==> config.mk <==
export PLATFORM = asap7
export DESIGN_NAME = imm_extend_pipe
export DESIGN_NICKNAME = d
export VERILOG_FILES = /design/src/rtl/imm_extend_pipe.sv
export SDC_FILE = /design/constraint.sdc
export NUM_CORES = 1
export LEC_CHECK = 0
export ABC_AREA = 1
export BUFFER_PORTS_ARGS = -buffer_cell BUFx2_ASAP7_75t_R
export CAP_MARGIN = 20
export CORE_ASPECT_RATIO = 0.75
export CORE_MARGIN = 0.75
export CORE_UTILIZATION = 60
export CORNER = TC
export CTS_BUF_LIST = BUFx4_ASAP7_75t_R BUFx8_ASAP7_75t_R
export DETAILED_ROUTE_END_ITERATION = 12
export GPL_ROUTABILITY_DRIVEN = 0
export GPL_TIMING_DRIVEN = 0
export PLACE_DENSITY = 0.93
export SETUP_SLACK_MARGIN = 50.0
export SLEW_MARGIN = 10
export SYNTH_ARGS = -nofsm -noshare
export SYNTH_HDL_FRONTEND = slang
export SYNTH_SLANG_ARGS = --single-unit
==> constraint.sdc <==
# times in ps, capacitances in fF
create_clock -name clk -period 320 [get_ports clk]
set_input_delay 32 -clock clk [delete_from_list [all_inputs] [get_ports clk]]
set_output_delay 32 -clock clk [all_outputs]
set_load 2 [all_outputs]
==> src/rtl/imm_extend_pipe.sv <==
// Pipelined ARMv8 immediate generator: extracts I/D/B/CB/MOVZ fields, extends them to
// DATA_W bits and holds the results in a 2-entry head/skid buffer with valid/ready handshakes.
module imm_extend_pipe #(
   parameter int DATA_W   = 64,
   parameter bit SHIFT_BR = 1'b1
) (
   input  logic              clk,
   input  logic              rst_n,
   input  logic              flush,
   input  logic              in_valid,
   output logic              in_ready,
   input  logic [31:0]       instr,
   input  logic [2:0]        mode,
   output logic              out_valid,
   input  logic              out_ready,
   output logic [DATA_W-1:0] imm,
   output logic              imm_err
);

   localparam logic [2:0] MODE_I    = 3'd0;
   localparam logic [2:0] MODE_D    = 3'd1;
   localparam logic [2:0] MODE_B    = 3'd2;
   localparam logic [2:0] MODE_CB   = 3'd3;
   localparam logic [2:0] MODE_MOVZ = 3'd4;

   logic [DATA_W-1:0] extImm;
   logic              extErr;
   logic [DATA_W-1:0] brImm;
   logic [DATA_W-1:0] cbImm;
   logic [1:0]        movzHw;

   logic              headValid;
   logic [DATA_W-1:0] headImm;
   logic              headErr;
   logic              skidValid;
   logic [DATA_W-1:0] skidImm;
   logic              skidErr;

   logic              accept;
   logic              drain;

   assign brImm  = {{(DATA_W-26){instr[25]}}, instr[25:0]};
   assign cbImm  = {{(DATA_W-19){instr[23]}}, instr[23:5]};
   assign movzHw = instr[22:21];

   always_comb begin
      extImm = '0;
      extErr = 1'b0;
      case (mode)
         MODE_I:  extImm = {{(DATA_W-12){1'b0}}, instr[21:10]};
         MODE_D:  extImm = {{(DATA_W-9){instr[20]}}, instr[20:12]};
         MODE_B:  extImm = SHIFT_BR ? (brImm << 2) : brImm;
         MODE_CB: extImm = SHIFT_BR ? (cbImm << 2) : cbImm;
         MODE_MOVZ: begin
            // A halfword slot that lies beyond the output width cannot be encoded.
            if ((int'(movzHw) + 1) * 16 > DATA_W) begin
               extErr = 1'b1;
            end else begin
               extImm = {{(DATA_W-16){1'b0}}, instr[20:5]} << {movzHw, 4'b0000};
            end
         end
         default: extErr = 1'b1;
      endcase
   end

   // in_ready depends only on skid occupancy, so there is no path from out_ready.
   assign in_ready  = !skidValid;
   assign out_valid = headValid;
   assign imm       = headImm;
   assign imm_err   = headErr;

   assign accept = in_valid && in_ready;
   assign drain  = headValid && out_ready;

   always_ff @(posedge clk) begin
      if (!rst_n) begin
         headValid <= 1'b0;
         headImm   <= '0;
         headErr   <= 1'b0;
         skidValid <= 1'b0;
         skidImm   <= '0;
         skidErr   <= 1'b0;
      end else if (flush) begin
         headValid <= 1'b0;
         skidValid <= 1'b0;
      end else if (skidValid) begin
         if (drain) begin
            headImm   <= skidImm;
            headErr   <= skidErr;
            skidValid <= 1'b0;
         end
      end else if (headValid) begin
         if (accept && drain) begin
            headImm <= extImm;
            headErr <= extErr;
         end else if (accept) begin
            skidImm   <= extImm;
            skidErr   <= extErr;
            skidValid <= 1'b1;
         end else if (drain) begin
            headValid <= 1'b0;
         end
      end else if (accept) begin
         headImm   <= extImm;
         headErr   <= extErr;
         headValid <= 1'b1;
      end
   end

endmodule

# Yosys cells after proc, flatten, opt, wreduce, memory -nomap -nowiden
# Cells that the tools add are included.
[totals]
register_bits = 132
input_bits = 40
wordCells = 51
[classes]
bitwise_logic = 4
addsub = 1
eq_ne = 6
mux = 22
n_reduce_logical = 10
shifts = 1
order_cmp = 1
[op_table]
columns = ["cell", "n"]
rows = [
  ["$mux W64", 6],
  ["$pmux W64 S5", 1],
  ["$shl A16 B6 Y64", 1],
  ["$mux W1", 14],
  ["$gt A7 B7 Y1 const B", 1],
  ["$eq A3 B2 Y1 const B", 2],
  ["$reduce_and A5 Y1", 1],
  ["$not A1 Y1", 4],
  ["$reduce_and A4 Y1", 1],
  ["$reduce_or A4 Y1", 1],
  ["$add A2 B1 Y3 const B", 1],
  ["$eq A3 B1 Y1 const B", 1],
  ["$eq A3 B3 Y1 const B", 1],
  ["$logic_and A1 B1 Y1", 3],
  ["$logic_not A3 Y1", 1],
  ["$ne A3 B1 Y1 const B", 1],
  ["$reduce_bool A3 Y1", 1],
  ["$ne A2 B1 Y1 const B", 1],
  ["$pmux W1 S2", 1],
  ["$reduce_or A2 Y1", 1],
  ["$logic_not A1 Y1", 1],
]

# Longest topological paths before layout
# Gate-level depths: netlist of the first run.
[logic_depth]
word_depth = 7
ltp_mapped = 9

# Worst setup path after synthesis of the first run
# OpenSTA, ideal clock, no wires.
[synth_timing]
kind = "reg-to-reg"
startpoint = "reg skidValid"
endpoint = "reg skidImm[41]"
n_path_buf = 4
setup_slack_ps = 32.0
period_less_slack_ps = 288.0
required_time_ps = 298.9
stages_incl_launch_ff = 9
t_arrival_ps = 266.9
setup_ps = 21.1
cell_sequence = "DFFHQNx1 BUFx2 AND2x2 AND3x1 BUFx2 BUFx2 BUFx2 OAI21x1 AOI21x1"
[synth_between]
elab_chain_cells = 5
[synth_rtl]
columns = ["element", "line_no", "text"]
rows = [
  ["start: declaration", "35", "logic skidValid;"],
  ["start signal: assignment", "80", "skidValid <= 1'b0;"],
  ["start signal: assignment", "85", "skidValid <= 1'b0;"],
  ["start signal: assignment", "90", "skidValid <= 1'b0;"],
  ["$logic_not A1 Y1", "67", "assign in_ready = !skidValid;"],
  ["$logic_and A1 B1 Y1", "72", "assign accept = in_valid && in_ready;"],
  ["$logic_and A1 B1 Y1", "93", "if (accept && drain) begin"],
  ["$not A1 Y1 (no line)", "-", ""],
  ["$reduce_and A5 Y1 (no line) *", "-", ""],
  ["end signal: assignment", "97", "skidImm <= extImm;"],
  ["end: declaration", "36", "logic [DATA_W-1:0] skidImm;"],
]
# Every way passes the cells marked *; elsewhere a longest branch is shown, timed or not.
# A chain may end at the register's enable or synchronous reset.

# Final worst setup path of the first run
[layout_timing]
startpoint = "reg skidValid"
endpoint = "reg skidImm[48]"
# Same word-level chain as after synthesis.

==> results.json, run 1 <==
{
  "worst_hold_class": "in2reg",
  "fill_cell_total_of_the_finished_layout": 958,
  "boundaryPins": 107,
  "worst_path_dominant_cell_family": "buffers and inverters",
  "max_freq_mhz": 3755,
  "register_bit_count_reported_by_yosys": 132,
  "synth_most_common_cell": "INVx1_ASAP7_75t_R",
  "synth_flop_cell": "DFFHQNx1_ASAP7_75t_R",
  "synth.top_cells.by_area": "DFFHQNx1_ASAP7_75t_R, OAI21x1_ASAP7_75t_R, AOI21x1_ASAP7_75t_R",
  "antennaDiodeCount": 0,
  "clkTransAtPathRegs_ps": 18,
  "tritoncts": "built",
  "synth_async_sr_flop_share": 0,
  "drt_first_iter_violations": 164,
  "std_cell_rows": 45,
  "cell_repeated_most_along_the_worst_path": "BUFx6f_ASAP7_75t_R",
  "slew_viol_final": 0,
  "numPortBuffers": 90,
  "worst-endpoint-required_ps": 386,
  "nNetsFinal": 1209,
  "final.period_utilization": 0.8322,
  "global_route_total_usage_across_every_layer": 0.1352,
  "core_region_area_um2": 201.4,
  "cellPowerDensity_nw_per_um2": 8659,
  "power.static_leakage_nw": 125.0,
  "report.final.setup_viol": 0,
  "rsz0062_at_grt": "yes",
  "die_width_um": 18.11,
  "timing.final.crit_period_ps": 266.3,
  "number_of_global_route_vias_before_repair": 8466,
  "synth.yosys.seq_area_share": 0.3099,
  "routed_wirelength_um": 2730,
  "timing_hold_violations_final": 0,
  "path_max_fanout": 10,
  "max-cap-violations": 0,
  "synth_top_cell_area_share": 0.3099,
  "num_vias": 9429,
  "half_perimeter_wire_length_after_placement_um": 2134,
  "route.detailed.drc": 0,
  "drt-wirelength-per-cell_um": 2.146,
  "ys_types": 22,
  "power.ir.vdd_worst_v": 0.005020,
  "synthesis.instances": 1057,
  "worstPathCellList": "BUFx6f > AND2x2 > AND3x1 > BUFx3 > BUFx6f > BUFx6f > OAI21x1 > AOI21x1",
  "worst_path_max_delay_cell": "DFFHQNx1_ASAP7_75t_R",
  "die_y_um": 13.96,
  "final_layout_size_suffix_gt1_frac": 0.2640,
  "cts_buffer_depth": 2,
  "global_route.overflow_total": 0,
  "synthesis.nets": 1097,
  "cp.arrival_ps": 332,
  "insertion_delay_ps": 80,
  "cp_slowest_stage_delay_ps": 59,
  "cts.sink_count": 132,
  "worst_clock_skew_ps": 4.886,
  "floorplan.die_area_um2": 252.8,
  "fin_util": 0.6899,
  "grt_max_degree": 17,
  "fin_tns_setup_ps": 0,
  "critPathKind": "reg2reg",
  "drtPass1Iterations": 4,
  "syn-mean-instance-area_um2": 0.1175,
  "synthesis.area_um2": 124.2,
  "kind_of_start_point_of_the_critical_path": "flop",
  "cts_buffers": 17,
  "yosysWarnings": 1,
  "slew_headroom": 0.7294,
  "r2r_setup_slack_ps": 54,
  "yosys-top-cells-count": "INVx1_ASAP7_75t_R, OAI21x1_ASAP7_75t_R, DFFHQNx1_ASAP7_75t_R, AOI21x1_ASAP7_75t_R, NOR2x1_ASAP7_75t_R",
  "cp_endpoint_kind": "flop",
  "grt_pass1_wl_um": 4290,
  "vias_per_cell": 7.413,
  "crit_buf_inv": 4,
  "cts.repair_timing.setup_buffer_count": 0,
  "drt.antenna.violating_nets": 0,
  "synth_top_cell_by_area": "DFFHQNx1_ASAP7_75t_R",
  "htree_levels": 4,
  "clockRootBuffer": "BUFx4_ASAP7_75t_R",
  "outcome": "completed",
  "area_growth_pct": 11.89,
  "max_slew.worst_pin.slew_ps": 86.60,
  "initial_utilization": 0.6166
}
-- registers in the layout (all words and copies together), names as in the netlist --
name	flops
imm	64
skidImm	64
imm_err	1
out_valid	1
skidErr	1
skidValid	1
-- power by group --
group / leakage, nW / switching, mW / total (mW) / internal (mW)
Combinational: 89.9 / 0.149 / 0.246 / 0.0968
Sequential: 29.3 / 0.0117 / 0.528 / 0.516
Clock: 5.85 / 0.203 / 0.429 / 0.226
Total: 125 / 0.363 / 1.20 / 0.840
-- final cells by class --
class | count | area, um2 | area share
multi-input combinational | 661 | 70.99 | 0.5109
sequential | 132 | 38.49 | 0.2770
buffer | 88 | 7.859 | 0.05655
inverter | 176 | 7.757 | 0.05582
timing repair buffer | 93 | 6.780 | 0.04879
clock buffer | 21 | 3.528 | 0.02539
tap | 90 | 2.624 | 0.01889
clock inverter | 11 | 0.9331 | 0.006715
-- cell usage in the layout (no fill, tap or decap), types with 19 or more instances in the layout --
cell type and instances:
NOR2x1_ASAP7_75t_R 124, INVx1_ASAP7_75t_R 174, OA21x2_ASAP7_75t_R 65, DFFHQNx1_ASAP7_75t_R 132, NAND3x1_ASAP7_75t_R 45, AOI21x1_ASAP7_75t_R 131, BUFx3_ASAP7_75t_R 21, NAND2x1_ASAP7_75t_R 31
OAI21x1_ASAP7_75t_R 146, BUFx2_ASAP7_75t_R 142, BUFx8_ASAP7_75t_R 19, AO21x1_ASAP7_75t_R 76, AND2x2_ASAP7_75t_R 25
-- cell families (layout without fill, tap and decap cells) --
family / Yosys count / count (layout) / synth area share
buffers and inverters: 264 / 389 / 0.1185
AOI/OAI and AO/OA: 420 / 420 / 0.3690
DFF: 132 / 132 / 0.3099
and+or+nand+nor: 241 / 241 / 0.2026
-- final timing paths --
path,start,endpoint,depth (start not counted)
min,instr[8],skidImm[10],5
max reg2reg,skidValid,skidImm[48],8
max,skidValid,skidImm[48],8
min reg2reg,skidImm[14],imm[14],2
-- layer usage --
layer,wire [um],GRT usage,vias to the layer above
M6,1,0,0
M3,1251,0.2531,804
M4,421,0.04409,99
M1,-,-,3620
M7,0,0,-
M2,993,0.3334,4902
M5,63,0.03005,4
-- worst register-to-register path, delay by kind of cell (launching register included) --
kind | cells | stage delay, ps
buf+inv | 4 | 110
flops | 1 | 59
simple gates | 2 | 50
compound gates | 2 | 34
-- stage by stage --
stage,power (mW),hold WS [ps],worst slack (ps),std cells,instance area (um2)
6_report,1.203,3.086,53.70,1272,139.0
5_1_grt,1.230,0.9839,47.69,1272,139.0
4_1_cts,1.200,1.822,50.99,1272,138.4
3_5_place_dp,0.7852,65.54,14.70,1237,133.5
3_3_place_gp,0.7828,65.00,16.64,1237,133.5
2_1_floorplan,0.7347,56.49,50.27,1057,124.3
-- repair_timing --
item	CTS	global route
endpoints found under the setup margin	107	117
cloned	0	0
endpoints found under the hold margin	3	0
pin swaps	0	0
hold buffers	3	0
resized for setup	14	17
Note: power is estimated with default switching activity, not from simulation.
==> run 2: changes to the inputs <==
Settings changed: ABC_AREA 1 to 0, PLACE_DENSITY 0.93 to 0.94.
Clock period 320 ps to 250 ps, I/O delays scaled along.
==> results.json, run 2 <==
{
  "route.detailed.drc": 0,
  "area_growth_pct": 20.70,
  "kind_of_start_point_of_the_critical_path": "flop",
  "synth.top_cells.by_area": "DFFHQNx1_ASAP7_75t_R, AND3x1_ASAP7_75t_R, OA211x2_ASAP7_75t_R",
  "synth_async_sr_flop_share": 0,
  "yosys-top-cells-count": "INVx1_ASAP7_75t_R, DFFHQNx1_ASAP7_75t_R, AND3x1_ASAP7_75t_R, OA211x2_ASAP7_75t_R, NAND2x1_ASAP7_75t_R",
  "clock_power_share": 0.363,
  "cp_slowest_stage_delay_ps": 59,
  "synthesis.instances": 852,
  "path_max_fanout": 7,
  "synth_flop_cell": "DFFHQNx1_ASAP7_75t_R",
  "worst_path_max_delay_cell": "DFFHQNx1_ASAP7_75t_R",
  "slew_headroom": 0.7234,
  "power.static_leakage_nw": 132.1,
  "switching_share": 0.2761,
  "worst-endpoint-required_ps": 323,
  "num_vias": 8966,
  "insertion_delay_ps": 81,
  "ys_types": 38,
  "cp.arrival_ps": 339,
  "numPortBuffers": 98,
  "place_inst": 1034,
  "report.final.setup_viol": 128,
  "critPathKind": "reg2reg",
  "finalWorstSetupSlack_ps": -15.72,
  "comb_power_share": 0.166,
  "drtPass1Iterations": 4,
  "final.period_utilization": 1.063,
  "drt.antenna.violating_nets": 0,
  "clkTransAtPathRegs_ps": 17,
  "drt-wirelength-per-cell_um": 2.398,
  "synth_top_cell_by_area": "DFFHQNx1_ASAP7_75t_R",
  "power.ir.vdd_worst_v": 0.007238,
  "vias_per_cell": 8.048,
  "drt_first_iter_violations": 412,
  "half_perimeter_wire_length_after_placement_um": 1771,
  "timing_hold_violations_final": 0,
  "final_layout_size_suffix_gt1_frac": 0.3913,
  "grt_max_degree": 17,
  "p_switching_mw": 0.3844,
  "core_region_area_um2": 172.1,
  "worst_path_dominant_cell_family": "buffers and inverters",
  "boundaryPins": 107,
  "synthesis.nets": 892,
  "layout_common_cells": "INVx1_ASAP7_75t_R, BUFx2_ASAP7_75t_R, DFFHQNx1_ASAP7_75t_R",
  "layout.cells.non_filler": 1114,
  "synth_most_common_cell": "INVx1_ASAP7_75t_R",
  "clockRootBuffer": "BUFx4_ASAP7_75t_R",
  "cts_buffers": 17,
  "seq_power_share": 0.470,
  "cts_buffer_depth": 2,
  "failed_checks": "negative setup slack",
  "antennaDiodeCount": 0,
  "cp_endpoint_kind": "flop",
  "die_width_um": 16.72,
  "layout.cells.most_common": "INVx1_ASAP7_75t_R",
  "tritoncts": "built",
  "worst_clock_skew_ps": 5.592,
  "nNetsFinal": 1057,
  "synthesis.area_um2": 104.2,
  "fill_cell_total_of_the_finished_layout": 775,
  "outcome": "finished with violations",
  "number_of_global_route_vias_before_repair": 7653,
  "die_y_um": 12.92,
  "slew_viol_final": 0,
  "worst_hold_class": "in2reg",
  "rsz0062_at_grt": "yes",
  "timing.final.crit_period_ps": 265.7,
  "global_route.overflow_total": 0,
  "global_route_total_usage_across_every_layer": 0.1426,
  "syn-mean-instance-area_um2": 0.1224,
  "max_freq_mhz": 3763,
  "fin_worst_hold_slack_ps": 5.441,
  "grt_pass1_wl_um": 3876,
  "cellPowerDensity_nw_per_um2": 11070,
  "synth.yosys.seq_area_share": 0.3692,
  "max_slew.worst_pin.slew_ps": 88.50,
  "cell_repeated_most_along_the_worst_path": "BUFx6f_ASAP7_75t_R",
  "yosysWarnings": 1,
  "worstPathCellList": "BUFx6f > NAND2x2 > OR4x1 > BUFx6f > BUFx12f > BUFx6f > OA211x2",
  "std_cell_rows": 42,
  "cellInternalPower_mw": 1.008,
  "max-cap-violations": 0,
  "htree_levels": 4,
  "routed_wirelength_um": 2671,
  "cts.sink_count": 132,
  "synth_top_cell_area_share": 0.3692,
  "floorplan.die_area_um2": 215.9,
  "register_bit_count_reported_by_yosys": 132,
  "initial_utilization": 0.6058,
  "p_total_mw": 1.392,
  "crit_buf_inv": 4
}
==> run 2: final timing paths <==
check / slack [ps] / start / depth (start not counted) / endpoint
max: -16 / skidValid / 7 / skidImm[5]
min reg2reg: 67 / skidImm[17] / 2 / skidImm[17]
min: 5 / instr[7] / 3 / imm[18]
max reg2reg: -16 / skidValid / 7 / skidImm[5]
==> run 2: what timing repair did <==
item,4_1_cts,5_1_grt
setup buffers,10,17
pin swaps,20,11
endpoints found under the setup margin,132,156
gates cloned,6,4
resized for setup,33,29
hold buffers,11,0
hold endpoints to repair,5,0
==> run 2: power by group through the flow <==
stage / combinational (mW) / clock, mW / sequential, mW
after detailed placement: 0.207 / 0 / 0.676
after CTS: 0.221 / 0.506 / 0.655
after floorplan: 0.155 / 0 / 0.675
final: 0.232 / 0.506 / 0.655
after global placement: 0.205 / 0 / 0.676
after global routing: 0.238 / 0.526 / 0.654
==> run 2: worst register-to-register path: stages (launching register included) <==
cell                  delay, ps
DFFHQNx1_ASAP7_75t_R         59
BUFx6f_ASAP7_75t_R           26
NAND2x2_ASAP7_75t_R          10
OR4x1_ASAP7_75t_R            47
BUFx6f_ASAP7_75t_R           29
BUFx12f_ASAP7_75t_R          28
BUFx6f_ASAP7_75t_R           27
OA211x2_ASAP7_75t_R          32
==> run 2: metal layers <==
| metal | track usage | share of wire | wire length (um) |
|---|---|---|---|
| M7 | 0 | 0 | 0 |
| M6 | 0 | 0.0011 | 3 |
| M5 | 0.03256 | 0.033 | 89 |
| M4 | 0.04637 | 0.19 | 499 |
| M3 | 0.2713 | 0.46 | 1221 |
| M2 | 0.3457 | 0.32 | 858 |
==> run 2: logic make-up after synthesis <==
logic type / synth area share
compound gates: 0.2937
simple gates: 0.2001
buf+inv: 0.1369
flops: 0.3692
==> run 2: layout make-up <==
type | instances | area, um2 | area share
clock buffer | 18 | 3.003 | 0.02387
tap | 84 | 2.449 | 0.01947
timing repair buffer | 146 | 12.01 | 0.09548
clock inverter | 14 | 1.064 | 0.008459
inverter | 151 | 6.765 | 0.05377
sequential | 132 | 38.51 | 0.3060
buffer | 83 | 10.32 | 0.08204
multi-input combinational | 486 | 51.70 | 0.4109
==> run 2: through the flow <==
step	setup WS (ps)	setup TNS, ps	instance area (um2)	utilization
final	-15.72	-1288	125.8	0.7312
after detailed placement	-15.83	-668.6	115.5	0.6714
after floorplan	1.726	0	105.9	-
after global placement	-14.13	-429.2	115.5	0.6714
after CTS	-4.936	-247.3	123.2	0.7160
after global routing	-18.47	-1749	125.8	0.7312
==> run 3: changes to the inputs <==
Settings changed: GPL_TIMING_DRIVEN 0 to 1.
==> results.json, run 3 (synthesis gave the netlist of run 2 again) <==
{
  "outcome": "finished with violations",
  "failed_checks": "negative setup slack",
  "initial_utilization": 0.6058,
  "grt_pass1_wl_um": 3660,
  "drt_first_iter_violations": 386,
  "cp_endpoint_kind": "flop",
  "kind_of_start_point_of_the_critical_path": "flop",
  "routed_wirelength_um": 2367,
  "max-cap-violations": 0,
  "cellPowerDensity_nw_per_um2": 11400,
  "crit_buf_inv": 2,
  "cts.sink_count": 132,
  "antennaDiodeCount": 0,
  "fin_worst_hold_slack_ps": 3.402,
  "worst-endpoint-required_ps": 324,
  "numPortBuffers": 100,
  "max_freq_mhz": 3894,
  "global_route.overflow_total": 0,
  "rsz0062_at_grt": "yes",
  "m2Wirelength_um": 670,
  "drt.antenna.violating_nets": 0,
  "std_cell_rows": 42,
  "cp.arrival_ps": 330,
  "layout.cells.most_common": "INVx1_ASAP7_75t_R",
  "fill_cell_total_of_the_finished_layout": 795,
  "timing.final.crit_period_ps": 256.8,
  "htree_levels": 4,
  "cts_buffers": 17,
  "multi_input_area_um2": 52.30,
  "slew_headroom": 0.7518,
  "die_width_um": 16.72,
  "vias_per_cell": 8.041,
  "tritoncts": "built",
  "worst_path_max_delay_cell": "DFFHQNx2_ASAP7_75t_R",
  "final.period_utilization": 1.027,
  "clkTransAtPathRegs_ps": 18,
  "drtPass1Iterations": 5,
  "floorplan.die_area_um2": 215.9,
  "num_vias": 8427,
  "insertion_delay_ps": 81,
  "timing_hold_violations_final": 0,
  "worst_clock_skew_ps": 5.918,
  "m3WireLength_um": 1064,
  "layout_common_cells": "INVx1_ASAP7_75t_R, DFFHQNx1_ASAP7_75t_R, AND3x1_ASAP7_75t_R",
  "m4_length_um": 535,
  "global_route_total_usage_across_every_layer": 0.1315,
  "die_y_um": 12.92,
  "finalWorstSetupSlack_ps": -6.785,
  "drt-wirelength-per-cell_um": 2.259,
  "worstPathCellList": "BUFx6f > AO221x2 > BUFx12f > AND3x1 > AO221x1",
  "seq_area_um2": 38.52,
  "layout.cells.non_filler": 1048,
  "report.final.setup_viol": 75,
  "final_layout_size_suffix_gt1_frac": 0.3610,
  "route.detailed.drc": 0,
  "number_of_global_route_vias_before_repair": 7362,
  "cts_buffer_depth": 2,
  "place_inst": 992,
  "core_region_area_um2": 172.1,
  "grt_max_degree": 59,
  "detailedPlace.worstSlack_ps": -9.030,
  "area_growth_pct": 15.12,
  "boundaryPins": 107,
  "worst_path_dominant_cell_family": "flip-flops",
  "power.ir.vdd_worst_v": 0.005436,
  "half_perimeter_wire_length_after_placement_um": 1535,
  "cp_slowest_stage_delay_ps": 77,
  "critPathKind": "reg2reg",
  "path_max_fanout": 33,
  "max_slew.worst_pin.slew_ps": 79.42,
  "worst_hold_class": "in2reg",
  "slew_viol_final": 0,
  "clockRootBuffer": "BUFx4_ASAP7_75t_R",
  "power.static_leakage_nw": 121.8,
  "nNetsFinal": 992,
  "fin_tns_setup_ps": -204.5
}
==> run 3: final timing paths <==
check        startpoint  endpoint  slack [ps]  cells after the start
max           skidValid   imm[32]          -7                      5
min            instr[7]   imm[18]           3                      3
max reg2reg   skidValid   imm[32]          -7                      5
min reg2reg     imm_err   imm_err          61                      1
==> run 3: what timing repair did <==
item                                   CTS  global route
setup buffers                            3             9
pin swaps                               46            29
endpoints found under the hold margin    5             0
gates resized for setup                 38            23
hold buffers                            11             0
setup endpoints to repair              133           152
gates cloned                             1             1
==> run 3: power breakdown <==
group          switching, mW  leakage (nW)  total (mW)  internal [mW]
Sequential           0.00678          29.1       0.655          0.648
Clock                  0.258          5.24       0.510          0.252
Combinational          0.113          87.4       0.204         0.0902
Total                  0.378           122        1.37          0.990
==> run 3: layer usage <==
metal	up-vias	share of wire	GRT usage
M3	1064	0.45	0.2453
M1	3192	-	-
M6	0	0.0017	0
M4	114	0.23	0.04021
M5	4	0.038	0.03256
M2	4053	0.28	0.3252
M7	-	0	0
==> run 3: area by class of cell <==
| type | instances | area share |
|---|---|---|
| Clock buffer | 18 | 0.02503 |
| Clock inverter | 13 | 0.008747 |
| Inverter | 151 | 0.05662 |
| Multi-Input combinational cell | 486 | 0.4358 |
| Sequential cell | 132 | 0.3210 |
| Tap cell | 84 | 0.02041 |
| Timing Repair Buffer | 164 | 0.1324 |
==> run 3: through the flow <==
| stage | power [mW] | utilization | cell area (um2) |
|---|---|---|---|
| global route | 1.396 | 0.6974 | 120.0 |
| global placement | 0.8631 | 0.6458 | 111.1 |
| CTS | 1.361 | 0.6890 | 118.6 |
| finish | 1.368 | 0.6974 | 120.0 |
| floorplan | 0.8299 | - | 105.9 |
| detailed placement | 0.8645 | 0.6458 | 111.1 |
==> run 3: worst register-to-register path, delay by kind of cell, from the launching register on <==
| family | cells | stage delay (ps) |
|---|---|---|
| flip-flops | 1 | 77 |
| AO/OA/AOI/OAI | 2 | 77 |
| AND/OR/NAND/NOR | 1 | 41 |
| buffers and inverters | 2 | 55 |
